The PDK used here is IHP SG13G2 with a modified .lib file: the timing, capacitance and power values were changed, while the .lef, .gds and wire RC files are unchanged. All results below are for the modified .lib, and differ from what the original PDK gives.

File: config.mk
export PLATFORM = ihp-sg13g2
export DESIGN_NAME = ecc_secded_decoder
export DESIGN_NICKNAME = d
export VERILOG_FILES = /design/src/rtl/ecc_secded_decoder.sv
export SDC_FILE = /design/constraint.sdc
export NUM_CORES = 1
export LEC_CHECK = 0
export CAP_MARGIN = 20
export CORE_MARGIN = 24
export CORE_UTILIZATION = 50
export DETAILED_ROUTE_END_ITERATION = 8
export DONT_BUFFER_PORTS = 1
export LIB_FILES = /design/modified/sg13g2_stdcell_typ_1p20V_25C.lib
export PLACE_DENSITY = 0.7
export SLEW_MARGIN = 20
export SYNTH_ARGS = -nofsm -noshare
export SYNTH_HDL_FRONTEND = slang
export SYNTH_SLANG_ARGS = --single-unit
File: constraint.sdc
create_clock -name clk -period 0.9 [get_ports clk]
set_input_delay 0.18 -clock clk [delete_from_list [all_inputs] [get_ports clk]]
set_output_delay 0.18 -clock clk [all_outputs]
set_load 0.02 [all_outputs]
File: src/rtl/ecc_secded_decoder.sv
//============================================================================
// Module      : ecc_secded_decoder
// Description : Extended-Hamming (32,26) SECDED decoder with one register
//               stage: corrects single-bit errors, flags double-bit errors.
// Revision    : 1.0 - initial release
//============================================================================
`default_nettype none

module ecc_secded_decoder (
    input  logic        clk,
    input  logic        rst_n,
    input  logic [31:0] data_in,
    output logic [31:0] data_out,
    output logic        err_2_bit
);

    localparam int c_WIDTH = 32;

    logic [4:0]         w_syndrome;
    logic               w_parity;
    logic [c_WIDTH-1:0] w_flip;
    logic [c_WIDTH-1:0] w_data_out_d;
    logic               w_err_2_bit_d;
    logic [c_WIDTH-1:0] r_data_out_q;
    logic               r_err_2_bit_q;

    // XOR of the positions of all set bits equals the Hamming syndrome.
    always_comb begin
        w_syndrome = 5'd0;
        for (int i = 1; i < c_WIDTH; i++) begin
            if (data_in[i]) begin
                w_syndrome = w_syndrome ^ 5'(i);
            end
        end
    end

    assign w_parity = ^data_in;

    // Odd overall parity means a single error at position s (s==0 is bit 0).
    always_comb begin
        w_flip        = '0;
        w_err_2_bit_d = 1'b0;
        if (w_parity) begin
            w_flip[w_syndrome] = 1'b1;
        end else if (w_syndrome != 5'd0) begin
            w_err_2_bit_d = 1'b1;
        end
        w_data_out_d = data_in ^ w_flip;
    end

    always_ff @(posedge clk or negedge rst_n) begin
        if (!rst_n) begin
            r_data_out_q  <= '0;
            r_err_2_bit_q <= 1'b0;
        end else begin
            r_data_out_q  <= w_data_out_d;
            r_err_2_bit_q <= w_err_2_bit_d;
        end
    end

    assign data_out  = r_data_out_q;
    assign err_2_bit = r_err_2_bit_q;

endmodule

`default_nettype wire

File: ihp-sg13g2_excerpts/config.mk
# Some lines of ihp-sg13g2/config.mk
# A value set with ?= is a default, which the design's own settings replace.
export DONT_USE_CELLS += \
sg13g2_lgcp_1 \
sg13g2_sighold \
sg13g2_slgcp_1 \
sg13g2_dfrbp_2
export IO_PLACER_V ?= Metal2
export IO_PLACER_H ?= Metal3
export CORE_MARGIN ?= 17.5
export PLACE_DENSITY ?= 0.65
export MIN_ROUTING_LAYER    ?= Metal2
export MAX_ROUTING_LAYER    ?= Metal5
File: ihp-sg13g2_excerpts/tech.lef
# Some lines of ihp-sg13g2/lef/sg13g2_tech.lef
LAYER Metal1
  TYPE ROUTING ;
  DIRECTION HORIZONTAL ;
  PITCH 0.42 ;
  WIDTH 0.16 ;
END Metal1
LAYER Metal2
  TYPE ROUTING ;
  DIRECTION VERTICAL ;
  PITCH 0.48 ;
  WIDTH 0.20 ;
END Metal2
LAYER Metal3
  TYPE ROUTING ;
  DIRECTION HORIZONTAL ;
  PITCH 0.42 ;
  WIDTH 0.20 ;
END Metal3
LAYER Metal4
  TYPE ROUTING ;
  DIRECTION VERTICAL ;
  PITCH 0.48 ;
  WIDTH 0.20 ;
END Metal4
LAYER Metal5
  TYPE ROUTING ;
  DIRECTION HORIZONTAL ;
  PITCH 0.42 ;
  WIDTH 0.20 ;
END Metal5
# Some lines of ihp-sg13g2/lef/sg13g2_stdcell.lef
SITE CoreSite
  CLASS CORE ;
  SIZE 0.48 BY 3.78 ;
END CoreSite
File: ihp-sg13g2_excerpts/setRC.tcl
# Some lines of ihp-sg13g2/setRC.tcl
# Resistance in kohm and capacitance in pF, per um of wire. Final timing uses extracted values instead.
set_layer_rc -layer Metal2 -resistance 2.53519E-03 -capacitance 1.69121E-04
set_layer_rc -layer Metal3 -resistance 1.54329E-03 -capacitance 1.82832E-04
set_layer_rc -layer Metal4 -resistance 6.31424E-04 -capacitance 1.66454E-04
set_layer_rc -layer Metal5 -resistance 6.84051E-04 -capacitance 8.57431E-05
set_wire_rc -signal -resistance 2.07259E-03 -capacitance 1.73072E-04
set_wire_rc -clock -resistance 2.48603E-03 -capacitance 1.44812E-04
File: ihp-sg13g2_excerpts/modified/cells.lib
/* modified .lib: these are not the original PDK's values */
/* Excerpt of the modified library that the flow read. It holds, for a selection of cell families,
   the type with the most instances after synthesis of run 1. It also covers part of the worst setup
   path after layout of run 1. Delay tables are given for some arcs of that path, cut to the rows
   and columns near its slews and loads. Where several tables fit an arc's edges, the slowest sets
   its delay; tables that set no delay on this path are left out. The other tables are samples, cut
   to their first index points. Other cells, attributes and tables are omitted. */
/* /design/modified/sg13g2_stdcell_typ_1p20V_25C.lib (modified) */
library (sg13g2_stdcell_typ_1p20V_25C) {
  delay_model : table_lookup;
  capacitive_load_unit (1,pf);
  leakage_power_unit : "1pW";
  time_unit : "1ns";
  voltage_unit : "1V";
  nom_voltage : 1.2;
  power_lut_template (POWER_7x7ds1) {
    variable_1 : input_transition_time;
    variable_2 : total_output_net_capacitance;
  }
  lu_table_template (TIMING_DELAY_7x7ds1) {
    variable_1 : input_net_transition;
    variable_2 : total_output_net_capacitance;
  }
  power_lut_template (passive_POWER_7x1ds1) {
    variable_1 : input_transition_time;
  }
  cell (sg13g2_a21oi_1) {
    area : 9.072;
    cell_leakage_power : 62.9624;
    pin (Y) {
      direction : "output";
      function : "!((A1*A2)+B1)";
      max_capacitance : 0.3;
      timing () {
        related_pin : "A1";
        timing_sense : negative_unate;
        timing_type : combinational;
        cell_rise (TIMING_DELAY_7x7ds1) {
          index_1 ("0.0186, 0.0966");
          index_2 ("0.001, 0.0234");
          values ( \
            "0.0328371, 0.125092", \
            "0.0508535, 0.147813" \
          );
        }
      }
    }
    pin (A1) {
      direction : "input";
      capacitance : 0.00316462;
      rise_capacitance : 0.00313522;
      fall_capacitance : 0.00319402;
    }
    pin (A2) {
      direction : "input";
      capacitance : 0.00320196;
      rise_capacitance : 0.00325061;
      fall_capacitance : 0.00315332;
    }
    pin (B1) {
      direction : "input";
      capacitance : 0.0030222;
      rise_capacitance : 0.00309624;
      fall_capacitance : 0.00294818;
    }
  }
  cell (sg13g2_and2_1) {
    area : 9.072;
    cell_leakage_power : 74.3094;
    pin (X) {
      direction : "output";
      function : "(A*B)";
      max_capacitance : 0.3;
      timing () {
        related_pin : "A";
        timing_sense : positive_unate;
        timing_type : combinational;
        cell_rise (TIMING_DELAY_7x7ds1) {
          index_1 ("0.0186, 0.0966, 0.174");
          index_2 ("0.001, 0.0234, 0.039");
          values ( \
            "0.0550269, 0.112118, 0.148392", \
            "0.0817444, 0.139643, 0.175854", \
            "0.0992771, 0.157862, 0.19426" \
          );
        }
      }
    }
    pin (A) {
      direction : "input";
      capacitance : 0.00289852;
      rise_capacitance : 0.00290058;
      fall_capacitance : 0.00289644;
    }
    pin (B) {
      direction : "input";
      capacitance : 0.00289118;
      rise_capacitance : 0.00295203;
      fall_capacitance : 0.00283032;
    }
  }
  cell (sg13g2_buf_2) {
    area : 9.072;
    pin (X) {
      direction : "output";
      function : "A";
      max_capacitance : 0.6;
      timing () {
        related_pin : "A";
        timing_sense : positive_unate;
        timing_type : combinational;
        cell_rise (TIMING_DELAY_7x7ds1) {
          index_1 ("0.0186, 0.0966");
          index_2 ("0.001, 0.0468, 0.078");
          values ( \
            "0.0302769, 0.0681491, 0.0917822", \
            "0.0504945, 0.0889504, 0.112558" \
          );
        }
      }
    }
    pin (A) {
      direction : "input";
      capacitance : 0.00293357;
      rise_capacitance : 0.00298256;
      fall_capacitance : 0.00288458;
    }
  }
  cell (sg13g2_buf_4) {
    area : 14.5152;
    cell_leakage_power : 172.051;
    pin (X) {
      direction : "output";
      function : "A";
      max_capacitance : 1.2;
    }
    pin (A) {
      direction : "input";
      capacitance : 0.00414641;
      rise_capacitance : 0.0043223;
      fall_capacitance : 0.00397052;
    }
  }
  cell (sg13g2_dfrbpq_1) {
    area : 48.9888;
    cell_leakage_power : 290.994;
    pin (Q) {
      direction : "output";
      function : "IQ";
      max_capacitance : 0.3;
      timing () {
        related_pin : "CLK";
        timing_sense : non_unate;
        timing_type : rising_edge;
        cell_rise (TIMING_DELAY_7x7ds1) {
          index_1 ("0.0186, 0.0966");
          index_2 ("0.001, 0.0234, 0.039");
          values ( \
            "0.131302, 0.186107, 0.222492", \
            "0.162862, 0.21815, 0.254633" \
          );
        }
      }
    }
    pin (CLK) {
      direction : "input";
      capacitance : 0.00285277;
      rise_capacitance : 0.00305843;
      fall_capacitance : 0.00261283;
      internal_power () {
        rise_power (passive_POWER_7x1ds1) {
          index_1 ("0.0186, 0.0966, 0.174");
          values ( \
            "0.0135876, 0.0131124, 0.0131449" \
          );
        }
      }
    }
    pin (D) {
      direction : "input";
      capacitance : 0.00146221;
      rise_capacitance : 0.00145182;
      fall_capacitance : 0.00147261;
    }
    pin (RESET_B) {
      direction : "input";
      capacitance : 0.00523926;
      rise_capacitance : 0.00524949;
      fall_capacitance : 0.00523073;
    }
    ff (IQ,IQN) {
      clear : "RESET_B'";
      clocked_on : "CLK";
      next_state : "D";
    }
  }
  cell (sg13g2_inv_1) {
    area : 5.4432;
    cell_leakage_power : 30.8716;
    pin (Y) {
      direction : "output";
      function : "!(A)";
      max_capacitance : 0.3;
      timing () {
        related_pin : "A";
        timing_sense : negative_unate;
        timing_type : combinational;
        cell_rise (TIMING_DELAY_7x7ds1) {
          index_1 ("0.0186, 0.0966");
          index_2 ("0.001, 0.0234, 0.039");
          values ( \
            "0.0113106, 0.0466933, 0.0704754", \
            "0.0219084, 0.0700585, 0.0947881" \
          );
        }
      }
    }
    pin (A) {
      direction : "input";
      capacitance : 0.00283878;
      rise_capacitance : 0.00289001;
      fall_capacitance : 0.00278755;
    }
  }
  cell (sg13g2_mux2_1) {
    area : 18.144;
    cell_leakage_power : 96.0722;
    pin (X) {
      direction : "output";
      function : "(!S*A0)+(S*A1)";
      max_capacitance : 0.3;
      timing () {
        related_pin : "A0";
        timing_sense : positive_unate;
        timing_type : combinational;
        cell_rise (TIMING_DELAY_7x7ds1) {
          index_1 ("0.0186, 0.0966");
          index_2 ("0.001, 0.0234, 0.039");
          values ( \
            "0.0427694, 0.0810001, 0.105031", \
            "0.0619949, 0.100406, 0.124489" \
          );
        }
      }
    }
    pin (A0) {
      direction : "input";
      capacitance : 0.00280836;
      rise_capacitance : 0.00285124;
      fall_capacitance : 0.00276546;
    }
    pin (A1) {
      direction : "input";
      capacitance : 0.00291346;
      rise_capacitance : 0.00295617;
      fall_capacitance : 0.00287074;
    }
    pin (S) {
      direction : "input";
      capacitance : 0.00510081;
      rise_capacitance : 0.00514756;
      fall_capacitance : 0.00505407;
    }
  }
  cell (sg13g2_nand3_1) {
    area : 9.072;
    cell_leakage_power : 62.7731;
    pin (Y) {
      direction : "output";
      function : "!(A*B*C)";
      max_capacitance : 0.3;
      timing () {
        related_pin : "C";
        timing_sense : negative_unate;
        timing_type : combinational;
        cell_fall (TIMING_DELAY_7x7ds1) {
          index_1 ("0.0186, 0.0966");
          index_2 ("0.001, 0.0234, 0.039");
          values ( \
            "0.0440063, 0.148235, 0.219791", \
            "0.0638275, 0.172298, 0.244237" \
          );
        }
      }
      internal_power () {
        related_pin : "C";
        rise_power (POWER_7x7ds1) {
          index_1 ("0.0186, 0.0966, 0.174");
          index_2 ("0.001, 0.0234, 0.039");
          values ( \
            "0.00318987, 0.00320603, 0.0031523", \
            "0.00290191, 0.00306132, 0.00305346", \
            "0.00298313, 0.00298482, 0.00302793" \
          );
        }
      }
    }
    pin (A) {
      direction : "input";
      capacitance : 0.00287977;
      rise_capacitance : 0.00291574;
      fall_capacitance : 0.0028438;
    }
    pin (B) {
      direction : "input";
      capacitance : 0.00300949;
      rise_capacitance : 0.00311491;
      fall_capacitance : 0.00290407;
    }
    pin (C) {
      direction : "input";
      capacitance : 0.00297917;
      rise_capacitance : 0.00310025;
      fall_capacitance : 0.00285809;
    }
  }
  cell (sg13g2_nor2_1) {
    area : 7.2576;
    cell_leakage_power : 38.974;
    pin (Y) {
      direction : "output";
      function : "!(A+B)";
      max_capacitance : 0.3;
      timing () {
        related_pin : "A";
        timing_sense : negative_unate;
        timing_type : combinational;
        cell_rise (TIMING_DELAY_7x7ds1) {
          index_1 ("0.0186, 0.0966");
          index_2 ("0.001, 0.0234, 0.039");
          values ( \
            "0.0285246, 0.117584, 0.178633", \
            "0.0446152, 0.138747, 0.200002" \
          );
        }
      }
    }
    pin (A) {
      direction : "input";
      capacitance : 0.00374004;
      rise_capacitance : 0.00370498;
      fall_capacitance : 0.00377509;
    }
    pin (B) {
      direction : "input";
      capacitance : 0.00359044;
      rise_capacitance : 0.00368111;
      fall_capacitance : 0.00349977;
    }
  }
  cell (sg13g2_xnor2_1) {
    area : 14.5152;
    cell_leakage_power : 87.6452;
    pin (Y) {
      direction : "output";
      function : "!(A^B)";
      max_capacitance : 0.3;
      timing () {
        related_pin : "A";
        timing_sense : positive_unate;
        timing_type : combinational;
        when : "B";
        cell_rise (TIMING_DELAY_7x7ds1) {
          index_1 ("0.0186, 0.0966");
          index_2 ("0.001, 0.0234, 0.039");
          values ( \
            "0.0488596, 0.094405, 0.123389", \
            "0.0696197, 0.115825, 0.144951" \
          );
        }
      }
      timing () {
        related_pin : "A";
        timing_sense : non_unate;
        timing_type : combinational;
        cell_rise (TIMING_DELAY_7x7ds1) {
          index_1 ("0.0186, 0.0966");
          index_2 ("0.001, 0.0234");
          values ( \
            "0.0364454, 0.124898", \
            "0.0548983, 0.146451" \
          );
        }
      }
      timing () {
        related_pin : "B";
        timing_sense : non_unate;
        timing_type : combinational;
        cell_rise (TIMING_DELAY_7x7ds1) {
          index_1 ("0.0966, 0.174");
          index_2 ("0.001, 0.0234");
          values ( \
            "0.0505442, 0.144869", \
            "0.0624354, 0.167833" \
          );
        }
      }
      internal_power () {
        related_pin : "B";
        rise_power (POWER_7x7ds1) {
          index_1 ("0.0186, 0.0966, 0.174");
          index_2 ("0.001, 0.0234, 0.039");
          values ( \
            "0.00644327, 0.0064165, 0.00627032", \
            "0.00617015, 0.00629785, 0.00626682", \
            "0.00617467, 0.00630914, 0.0062646" \
          );
        }
      }
    }
    pin (A) {
      direction : "input";
      capacitance : 0.00663371;
      rise_capacitance : 0.00667288;
      fall_capacitance : 0.00659455;
    }
    pin (B) {
      direction : "input";
      capacitance : 0.00600421;
      rise_capacitance : 0.00602934;
      fall_capacitance : 0.00597907;
    }
  }
}
The following results are with the modified .lib, not the original.
Use of the excerpt's cells after synthesis of run 1
- cells by type (cell type ; count ; total area (µm²)):
    xnor2_1 ; 82 ; 1190.2
    dfrbpq_1 ; 33 ; 1616.6
    nand3_1 ; 16 ; 145.2
    nor2_1 ; 6 ; 43.5
    mux2_1 ; 5 ; 90.7
    buf_4 ; 2 ; 29.0
    and2_1 ; 2 ; 18.1
    a21oi_1 ; 1 ; 9.1
    inv_1 ; 1 ; 5.4
    other types (4) ; 34 ; 355.6
    total ; 182 ; 3503.6

Worst setup path after layout of run 1, arc by arc
With extracted wires. A load is pins plus wire; the timer also models wire resistance, so a delay can differ from the table's value at that load.
- path type: input-to-reg
- input arrival: 0.1800 ns
- arc by arc (cell type ; timing arc ; edge in and out ; wire delay to the input (ns) ; slew at the input (ns) ; output load (pF) ; cell delay (ns)):
    xnor2_1 ; A->Y ; rise->rise ; 0.0005 ; 0.0010 ; 0.0080 ; 0.0598
    xnor2_1 ; A->Y ; rise->rise ; 0.0000 ; 0.0610 ; 0.0146 ; 0.1012
    xnor2_1 ; B->Y ; rise->rise ; 0.0004 ; 0.0989 ; 0.0094 ; 0.0864
    xnor2_1 ; A->Y ; rise->rise ; 0.0001 ; 0.0752 ; 0.0039 ; 0.0699
    buf_2 ; A->X ; rise->rise ; 0.0000 ; 0.0498 ; 0.0201 ; 0.0542
    xor2_1 ; B->X ; rise->fall ; 0.0001 ; 0.0279 ; 0.0141 ; 0.0663
    buf_2 ; A->X ; fall->fall ; 0.0001 ; 0.0663 ; 0.0210 ; 0.0594
    nor2_1 ; A->Y ; fall->rise ; 0.0004 ; 0.0243 ; 0.0079 ; 0.0571
    buf_2 ; A->X ; rise->rise ; 0.0001 ; 0.0551 ; 0.0399 ; 0.0716
    nand3_1 ; C->Y ; rise->fall ; 0.0008 ; 0.0489 ; 0.0099 ; 0.0938
    xnor2_1 ; B->Y ; fall->fall ; 0.0001 ; 0.0795 ; 0.0017 ; 0.0670
- arrival time: 0.9693 ns
- required time: 0.9178 ns
- slack: -0.0515 ns

The following results are with the modified .lib, not the original.
==> summary.md, run 1 <==
| Metric | Value |
|---|---|
| # port buffers | `0` |
| DR WL Metal3 | `roughly 3100 um` |
| Die W | `132 um` |
| Drt total wl | `7300 um` |
| RSZ-0062 raised after global routing | `yes` |
| Max_cap viols | `0` |
| Total grt overflow | `0` |
| Via count | `1335` |
| Area growth syn-to-layout | `17.7%` |
| Crit path arrival time | `0.97 ns` |
| Max clock buf depth | `2` |
| Setup crit end | `data_out[16]` |
| Max-fanout violation count | `0` |
| Slew headroom | `94.6%` |
| Setup crit end kind | `flop` |
| Layout Nets | `264` |
| Die height | `between 100 and 150 um` |
| Fin. Hold Viols | `0` |
| DR iter-0 viols | `44` |
| Sink Count | `33` |
| Core Region | `6630 um2` |
| Synthesized flop and latch total | `33` |
| CP peak stage delay | `0.10 ns` |
| DR vias/cell | `roughly 5.7` |
| Crit path cell chain | `xnor2_1 > xnor2_1 > xnor2_1 > xnor2_1 > buf_2 > xor2_1 > buf_2 > nor2_1 > buf_2 > nand3_1 > xnor2_1` |
| Slowest cell on crit path | `xnor2_1` |
| Clock Power Share | `16.0%` |
| # hold bufs at CTS | `0` |
| TritonCTS clock tree | `built` |
| Num rows | `21` |
| Worst Hold Class | `primary input to flop` |
| Internal power | `about 5.1 mW` |
| Max Freq | `between 1000 and 1500 MHz` |
| Share of layout cells above drive strength 1 | `23.4%` |
| Worst-path fanout max | `8` |
| DIE AREA | `17300 um2` |
| Final cell count without fillers | `235` |
| Setup crit start | `data_in[21]` |
| First-pass GRT wire length | `10600 um` |
| Post-Synthesis Cell Area | `roughly 3500 um2` |
| Failing checks | `negative setup slack` |
| Final hold slack | `0.122 ns` |
| Overall routing resource usage | `5.88%` |
| TritonCTS buffer count | `9` |
| Post-layout util | `62.2%` |
| Switch share | `27.8%` |
| Clock root buffer master | `buf_4` |
| WL Metal4 | `123 um` |
| Outcome | `finished, violations left` |
| Wire length on Metal2 | `4110 um` |
| Syn avg cell area | `just under 20 um2` |
| Switching power | `1.95 mW` |
| H-Tree Level Count | `3` |
| Initial antenna violation count | `0` |
| Post-synthesis sequential area ratio | `46.1%` |
| Fin crit period | `0.952 ns` |
| Critical Path Start Type | `primary input` |
| Dpl cells | `211` |
| Initial Util | `between 50% and 60%` |
| ANT cells | `0` |
| Worst Tran Pin Value | `0.135 ns` |
| Power density cells | `1700 nW/um2` |
| Clock slew at reported path FFs | `roughly 0.02 ns` |
| Setup Viol. Count Final | `20` |
| Pre-antenna DRT Iters | `4` |
| Tapcells | `0` |
| Total power draw | `7.02 mW` |
| Pleak | `between 90 and 100 nW` |
| Synth cell types | `13` |
| Vias in the first global route | `approximately 1400` |
| Dpl hpwl | `5840 um` |
| Routed WL per cell | `31.1 um` |
| Largest net degree at the start of global routing | `34` |
| Post-Syn Nets | `about 220` |
| Setup Crit Path Kind | `primary input to flop` |
| DRC Markers | `0` |
| Post-DRT Antenna Nets | `0` |
| Flop pwr share | `44.9%` |
| Maximum vdd drop | `10.3 mV` |
| YS warnings | `1` |
| Cell repeated most along the worst path | `xnor2_1` |
| Ports | `67` |
| Routability Congestion | `0.539` |
| Cells after Synth | `approximately 180` |
| Logic pwr share | `39.1%` |
| Fin worst setup slack | `-0.0515 ns` |
| Data required, critical path | `0.92 ns` |
| Fin crit share | `106%` |
| Count of final max-slew check failures | `0` |
-- cells in the mapped netlist, drive strengths merged --
master	instances	area share, %
buf	3	1.0
a21oi	1	0.26
nor4	4	1.2
xnor2	82	34
inv	1	0.16
nand3	16	4.1
xor2	13	5.4
nand2	16	3.3
dfrbpq	33	46
mux2	5	2.6
and2	2	0.52
nor2	6	1.2
-- logic make-up after synthesis --
logic type / Yosys count / synth area share, %
XOR/XNOR: 95 / 39.4
AND/OR/NAND/NOR: 44 / 10.5
flip-flops: 33 / 46.1
multiplexers: 5 / 2.59
buffers and inverters: 4 / 1.19
AO/OA/AOI/OAI: 1 / 0.259
-- through the flow --
step	setup TNS [ns]	setup slack (ns)	instance area, um2
floorplan	-3.78	-0.120	3510
global placement	-3.35	-0.127	3760
detailed placement	-4.27	-0.159	3760
CTS	-0.0775	-0.0135	4040
global route	-1.80	-0.0868	4120
finish	-0.450	-0.0515	4120
-- metal layers --
metal | track usage [%] | share of wire [%] | vias up
Metal1 | - | - | 710
Metal2 | 15.3 | 56 | 606
Metal3 | 8.84 | 42 | 17
Metal4 | 0.132 | 1.7 | 2
Metal5 | 0 | 0.027 | -
-- what timing repair did --
action | 4_1_cts | 5_1_grt
setup buffers | 5 | 6
pin swaps | 9 | 20
resized for setup | 7 | 14
hold endpoints to repair | 0 | 0
endpoints found under the setup margin | 29 | 33
cloned | 0 | 0
-- layout make-up --
cell class | instances | area (um2)
inverter | 1 | 5.44
timing repair buffer | 40 | 377
multi-input combinational | 145 | 1930
sequential | 33 | 1620
clock buffer | 16 | 194
fill | 333 | 2510
-- power by group through the flow --
| stage | Combinational [mW] | Clock, mW | Sequential (mW) |
|---|---|---|---|
| finish | 2.74 | 1.12 | 3.15 |
| detailed placement | 2.22 | 0 | 3.18 |
| floorplan | 1.33 | 0 | 3.12 |
| global route | 2.94 | 1.22 | 3.17 |
| CTS | 2.45 | 1.14 | 3.17 |
| global placement | 2.16 | 0 | 3.18 |
-- critical path: cells and delay by family --
family | cells | cell delay, ns
xor gates and xnor gates | 6 | 0.46
and+or+nand+nor | 2 | 0.15
buffers and inverters | 3 | 0.18
-- registers in the layout, indices dropped and copies added, names as in the netlist --
register and cells:
err_2_bit 1, data_out 32
-- worst min-delay path by stage --
stage               cells after the start      endpoint   startpoint  slack, ns
global placement                        1  data_out[26]  data_in[26]       0.24
floorplan                               1  data_out[18]  data_in[18]       0.24
global route                            1  data_out[18]  data_in[18]       0.11
detailed placement                      1  data_out[18]  data_in[18]       0.24
CTS                                     1  data_out[18]  data_in[18]       0.12
finish                                  1  data_out[25]  data_in[25]       0.12
-- layout by cell type, fill, tap and decap left out, types with 2 or more instances in the layout --
cell / Yosys / layout
xor2_1: 13 / 13
buf_1: 1 / 19
nor4_2: 0 / 4
buf_2: 0 / 24
nand2_1: 16 / 9
nand3_1: 16 / 16
buf_4: 2 / 10
nor2_1: 6 / 6
and2_2: 0 / 2
mux2_2: 0 / 4
dfrbpq_1: 33 / 33
nand2_2: 0 / 7
xnor2_1: 82 / 82
buf_8: 0 / 3
Note: power is estimated with default switching activity, not from simulation.
==> run 2: changes to the inputs <==
- CORE_UTILIZATION: 50 -> 30
- PLACE_DENSITY: 0.7 -> not set
The following results are with the modified .lib, not the original.
==> summary.md, run 2 (synthesized netlist as in run 1, its figures left out) <==
| Metric | Value |
|---|---|
| Core Region | `11000 um2 (+66%)` |
| Outcome | `finished, violations left` |
| # hold bufs at CTS | `0 (unchanged)` |
| Stages on worst setup path | `10 (-1)` |
| Critical Path Start Type | `primary input` |
| Ports | `67 (unchanged)` |
| Max_cap viols | `0 (unchanged)` |
| Commonest non-fill, non-tap cell in the layout | `xnor2_1` |
| Logic pwr share | `38.8% (-0.3 points)` |
| RSZ-0062 raised after global routing | `yes` |
| Commonest non-fill, non-tap cells in the layout | `82 x xnor2_1, 33 x dfrbpq_1, 28 x buf_2` |
| Via count | `1327 (-0.60%)` |
| Tapcells | `0 (unchanged)` |
| DIE AREA | `24400 um2 (+40%)` |
| Area growth syn-to-layout | `17.8% (about the same)` |
| Overall routing resource usage | `4.67% (-1.2 points)` |
| Crit path cell chain | `xor2_1 > xnor2_1 > xnor2_1 > xnor2_1 > xnor2_1 > and2_2 > buf_1 > buf_1 > nand3_1 > xnor2_1` |
| Max Freq | `1060 MHz (+0.44%)` |
| Post-layout util | `37.4% (-25 points)` |
| Routed WL per cell | `33.7 um (+8.5%)` |
| Fin crit share | `105% (-0.46 points)` |
| Total grt overflow | `0 (unchanged)` |
| Max reg flops | `32 (unchanged)` |
| First-pass GRT wire length | `11400 um (+7.9%)` |
| WL Metal4 | `59 um (-52%)` |
| Drt total wl | `8060 um (+10%)` |
| Die height | `156 um (+18%)` |
| Post-DRT Antenna Nets | `0 (unchanged)` |
| Max clock buf depth | `2 (unchanged)` |
| # port buffers | `0 (unchanged)` |
| Max-fanout violation count | `0 (unchanged)` |
| Worst Hold Class | `primary input to flop` |
| Setup crit start | `data_in[14]` |
| Slew headroom | `94.1% (-0.54 points)` |
| Share of layout cells above drive strength 1 | `23.4% (+0.027 points)` |
| Power density cells | `1690 nW/um2 (-0.64%)` |
| Count of final max-slew check failures | `0 (unchanged)` |
| Worst Path Buf+Inv | `2 (-1)` |
| Slowest cell on crit path | `and2_2` |
| TritonCTS clock tree | `built` |
| Maximum vdd drop | `10.4 mV (+1.0%)` |
| Routability Congestion | `0.543 (+0.69%)` |
| Highest routed layer | `Metal4` |
| Switch share | `28.1% (+0.35 points)` |
| DRC Markers | `0 (unchanged)` |
| Setup Crit Path Kind | `primary input to flop` |
| Pleak | `250 nW (+150%)` |
| Worst-path fanout max | `4 (-4)` |
| Clock slew at reported path FFs | `0.02 ns (about the same)` |
| Failing checks | `negative setup slack` |
| TritonCTS buffer count | `9 (unchanged)` |
| Fin crit period | `0.947 ns (-0.00415 ns)` |
| Cell repeated most along the worst path | `xnor2_1` |
| Flop pwr share | `45.2% (+0.3 points)` |
| Setup crit end | `data_out[4]` |
| H-Tree Level Count | `3 (unchanged)` |
| Hold_sp | `data_in[20]` |
| Crit path arrival time | `0.96 ns (about the same)` |
| DR vias/cell | `5.55 (-2.3%)` |
| Internal power | `5.01 mW (-1.0%)` |
| Pre-antenna DRT Iters | `4 (unchanged)` |
| Pre-CTS worst setup slack | `-0.185 ns (-0.0256 ns)` |
| Dpl hpwl | `6620 um (+14%)` |
| CP peak stage delay | `0.13 ns (+0.03 ns)` |
| Fin. Hold Viols | `0 (unchanged)` |
| Die W | `156 um (+18%)` |
| Worst Tran Pin Value | `0.149 ns (+0.0134 ns)` |
| Vias in the first global route | `1481 (+5.0%)` |
| Data required, critical path | `0.92 ns (about the same)` |
| Fillcell total | `708 (+110%)` |
| Initial Util | `31.8% (-21 points)` |
| Switching power | `1.96 mW (+0.70%)` |
| Num rows | `27 (+29%)` |
| Sink Count | `33 (unchanged)` |
| Setup Viol. Count Final | `27 (+35%)` |
| Clock root buffer master | `buf_4` |
| Layout Nets | `268 (+1.5%)` |
| ANT cells | `0 (unchanged)` |
| Largest net degree at the start of global routing | `34 (unchanged)` |
| Initial antenna violation count | `0 (unchanged)` |
| DR WL Metal3 | `3700 um (+21%)` |
| DR iter-0 viols | `61 (+39%)` |
| Worst path top cell family by delay | `XOR/XNOR gates` |
| Clock Power Share | `16.0% (about the same)` |
| Wire length on Metal2 | `4290 um (+4.5%)` |
| Setup TNS | `-0.695 ns (-0.245 ns)` |
| Setup crit end kind | `flop` |
| Fin worst setup slack | `-0.0474 ns (+0.00415 ns)` |
run 2: cell type report:
class	count	area [um2]	share of cell area (%)
sequential	33	1620	39.2
clock buffer	16	194	4.70
timing repair buffer	44	381	9.23
inverter	1	5.44	0.132
multi-input combinational	145	1930	46.8
run 2: power groups by stage:
stage | Sequential, mW | Combinational, mW | Clock [mW]
6_report | 3.15 | 2.71 | 1.12
5_1_grt | 3.18 | 2.91 | 1.23
4_1_cts | 3.17 | 2.47 | 1.15
3_5_place_dp | 3.18 | 2.22 | 0
3_3_place_gp | 3.19 | 2.16 | 0
2_1_floorplan | 3.12 | 1.33 | 0
run 2: how the worst min path moves through the flow:
stage | endpoint | slack (ns) | cells after the start
final | data_out[20] | 0.12 | 1
after global routing | data_out[26] | 0.11 | 1
after CTS | data_out[20] | 0.11 | 1
after detailed placement | data_out[24] | 0.24 | 1
after global placement | data_out[22] | 0.24 | 1
after floorplan | data_out[18] | 0.24 | 1
run 2: routing by layer:
metal | track usage (%) | up-vias
Metal5 | 0 | -
Metal4 | 0 | 0
Metal3 | 7.57 | 12
Metal2 | 11.5 | 595
Metal1 | - | 720
run 2: timing repair:
| action | CTS | global route |
|---|---|---|
| pin swaps | 18 | 12 |
| resized for setup | 13 | 7 |
| setup endpoints to repair | 32 | 33 |
| setup buffers | 5 | 3 |
run 2: per-stage QoR:
step | power [mW] | std cells | hold slack [ns] | instance area [um2]
after global placement | 5.34 | 215 | 0.244 | 3770
final | 6.98 | 239 | 0.119 | 4130
after detailed placement | 5.40 | 215 | 0.243 | 3770
after CTS | 6.80 | 236 | 0.114 | 4060
after floorplan | 4.45 | 182 | 0.241 | 3510
after global routing | 7.32 | 239 | 0.106 | 4130
==> run 3: changes to the inputs <==
- CORE_MARGIN: 24 -> 30
- CORE_UTILIZATION: 30 -> 40
- SETUP_SLACK_MARGIN: not set -> 0.3
The following results are with the modified .lib, not the original.
==> summary.md, run 3 (synthesized netlist as in run 1, its figures left out) <==
| Metric | Value |
|---|---|
| Fin. Hold Viols | `0 (unchanged)` |
| Commonest non-fill, non-tap cells in the layout | `82 x xnor2_1, 33 x dfrbpq_1, 28 x buf_2` |
| Core Region | `8450 um2 (-23%)` |
| Setup crit start | `data_in[10]` |
| Outcome | `finished, violations left` |
| Worst Hold Class | `primary input to flop` |
| Setup crit end | `data_out[20]` |
| Die height | `154 um (-1.6%)` |
| DRC Markers | `0 (unchanged)` |
| Data required, critical path | `0.92 ns (about the same)` |
| Die W | `154 um (-1.6%)` |
| Clock root buffer master | `buf_4` |
| # hold bufs at CTS | `0 (unchanged)` |
| Pre-antenna DRT Iters | `6 (+2)` |
| Routability Congestion | `0.522 (-3.9%)` |
| Sink Count | `33 (unchanged)` |
| DR iter-0 viols | `67 (+9.8%)` |
| Setup Crit Path Kind | `primary input to flop` |
| Failing checks | `negative setup slack` |
| Share of layout cells above drive strength 1 | `25.6% (+2.2 points)` |
| Critical Path Start Type | `primary input` |
| Max Freq | `1100 MHz (+4.1%)` |
| Worst Tran Pin Value | `0.170 ns (+0.0214 ns)` |
| H-Tree Level Count | `3 (unchanged)` |
| Max reg flops | `32 (unchanged)` |
| Via count | `1341 (+1.1%)` |
| Max clock buf depth | `2 (unchanged)` |
| Total grt overflow | `0 (unchanged)` |
| Commonest non-fill, non-tap cell in the layout | `xnor2_1` |
| WL Metal4 | `122 um (+110%)` |
| DR vias/cell | `5.73 (+3.2%)` |
| DIE AREA | `23600 um2 (-3.1%)` |
| Fillcell total | `490 (-31%)` |
| Initial antenna violation count | `0 (unchanged)` |
| Total power draw | `6.85 mW (-1.8%)` |
| Fin worst setup slack | `-0.0104 ns (+0.0370 ns)` |
| Overall routing resource usage | `4.72% (+0.054 points)` |
| Fin crit period | `0.910 ns (-0.0370 ns)` |
| Max-fanout violation count | `0 (unchanged)` |
| Worst-path fanout max | `4 (unchanged)` |
| Max_cap viols | `0 (unchanged)` |
| Post-route cell area | `4100 um2 (-0.57%)` |
| Tapcells | `0 (unchanged)` |
| Dpl hpwl | `6540 um (-1.3%)` |
| Routed WL per cell | `34.5 um (+2.4%)` |
| Setup crit end kind | `flop` |
| Drt total wl | `8080 um (+0.29%)` |
| Layout Nets | `263 (-1.9%)` |
| First-pass GRT wire length | `11400 um (-0.25%)` |
| DR WL Metal3 | `3620 um (-2.2%)` |
| TritonCTS clock tree | `built` |
| Wire length on Metal2 | `4340 um (+1.0%)` |
| Area growth syn-to-layout | `17.1%` |
| ANT cells | `0 (unchanged)` |
| Setup Viol. Count Final | `2 (-93%)` |
| # port buffers | `0 (unchanged)` |
| Post-layout util | `48.6% (+11 points)` |
| Placed Area | `3740 um2 (-0.77%)` |
| Clock slew at reported path FFs | `0.02 ns (about the same)` |
| Ports | `67 (unchanged)` |
| Count of final max-slew check failures | `0 (unchanged)` |
| Pleak | `163 nW (-35%)` |
| Crit path arrival time | `0.93 ns (-0.03 ns)` |
| RSZ-0062 raised after global routing | `yes` |
| Initial Util | `41.5% (+9.7 points)` |
| Largest net degree at the start of global routing | `34 (unchanged)` |
| Vias in the first global route | `1419 (-4.2%)` |
| Num rows | `24 (-11%)` |
| Slew headroom | `93.2% (-0.85 points)` |
| TritonCTS buffer count | `9 (unchanged)` |
| Post-DRT Antenna Nets | `0 (unchanged)` |
| Power density cells | `1670 nW/um2 (-1.2%)` |
| Maximum vdd drop | `16.0 mV (+54%)` |
| Fin crit share | `101% (-4.1 points)` |
| Setup TNS | `-0.0107 ns (+0.684 ns)` |
run 3: power breakdown:
group / internal [mW] / switching, mW
logic: 1.27 / 1.31
clock network: 0.744 / 0.377
registers: 2.89 / 0.260
run 3: how the worst min path moves through the flow:
stage                      startpoint            to  cells past startpoint
after CTS                 data_in[20]  data_out[20]                      1
final                     data_in[20]  data_out[20]                      1
after floorplan           data_in[18]  data_out[18]                      1
after global routing      data_in[20]  data_out[20]                      1
after global placement    data_in[20]  data_out[20]                      1
after detailed placement  data_in[18]  data_out[18]                      1
run 3: worst max-delay path, stage by stage:
cell	delay [ns]
xor2_1	0.08
xnor2_1	0.08
xnor2_1	0.09
xnor2_1	0.08
xnor2_1	0.10
and2_2	0.12
buf_2	0.05
nand3_1	0.08
xnor2_1	0.07
run 3: final cells by class:
class / count / area, um2 / share of cell area (%)
timing repair buffer: 39 / 345 / 8.40
inverter: 1 / 7.26 / 0.177
sequential: 33 / 1620 / 39.4
multi-input combinational: 145 / 1940 / 47.3
clock buffer: 16 / 194 / 4.73
run 3: metal layers:
metal | share of wire (%) | up-vias | GRT usage, %
Metal3 | 45 | 22 | 7.35
Metal1 | - | 705 | -
Metal2 | 54 | 614 | 12.0
Metal4 | 1.5 | 0 | 0
Metal5 | 0 | - | 0
run 3: per-stage QoR:
step	worst slack, ns	cells	hold WS (ns)
finish	-0.0104	234	0.117
global route	-0.0661	234	0.105
CTS	-0.00523	233	0.111
detailed placement	-0.172	210	0.243
global placement	-0.136	210	0.243
floorplan	-0.120	182	0.241
run 3: timing repair:
item                                    4_1_cts  5_1_grt
setup buffers                                 7        1
endpoints found under the setup margin       33       33
pin swaps                                    34       15
resized for setup                            22        1
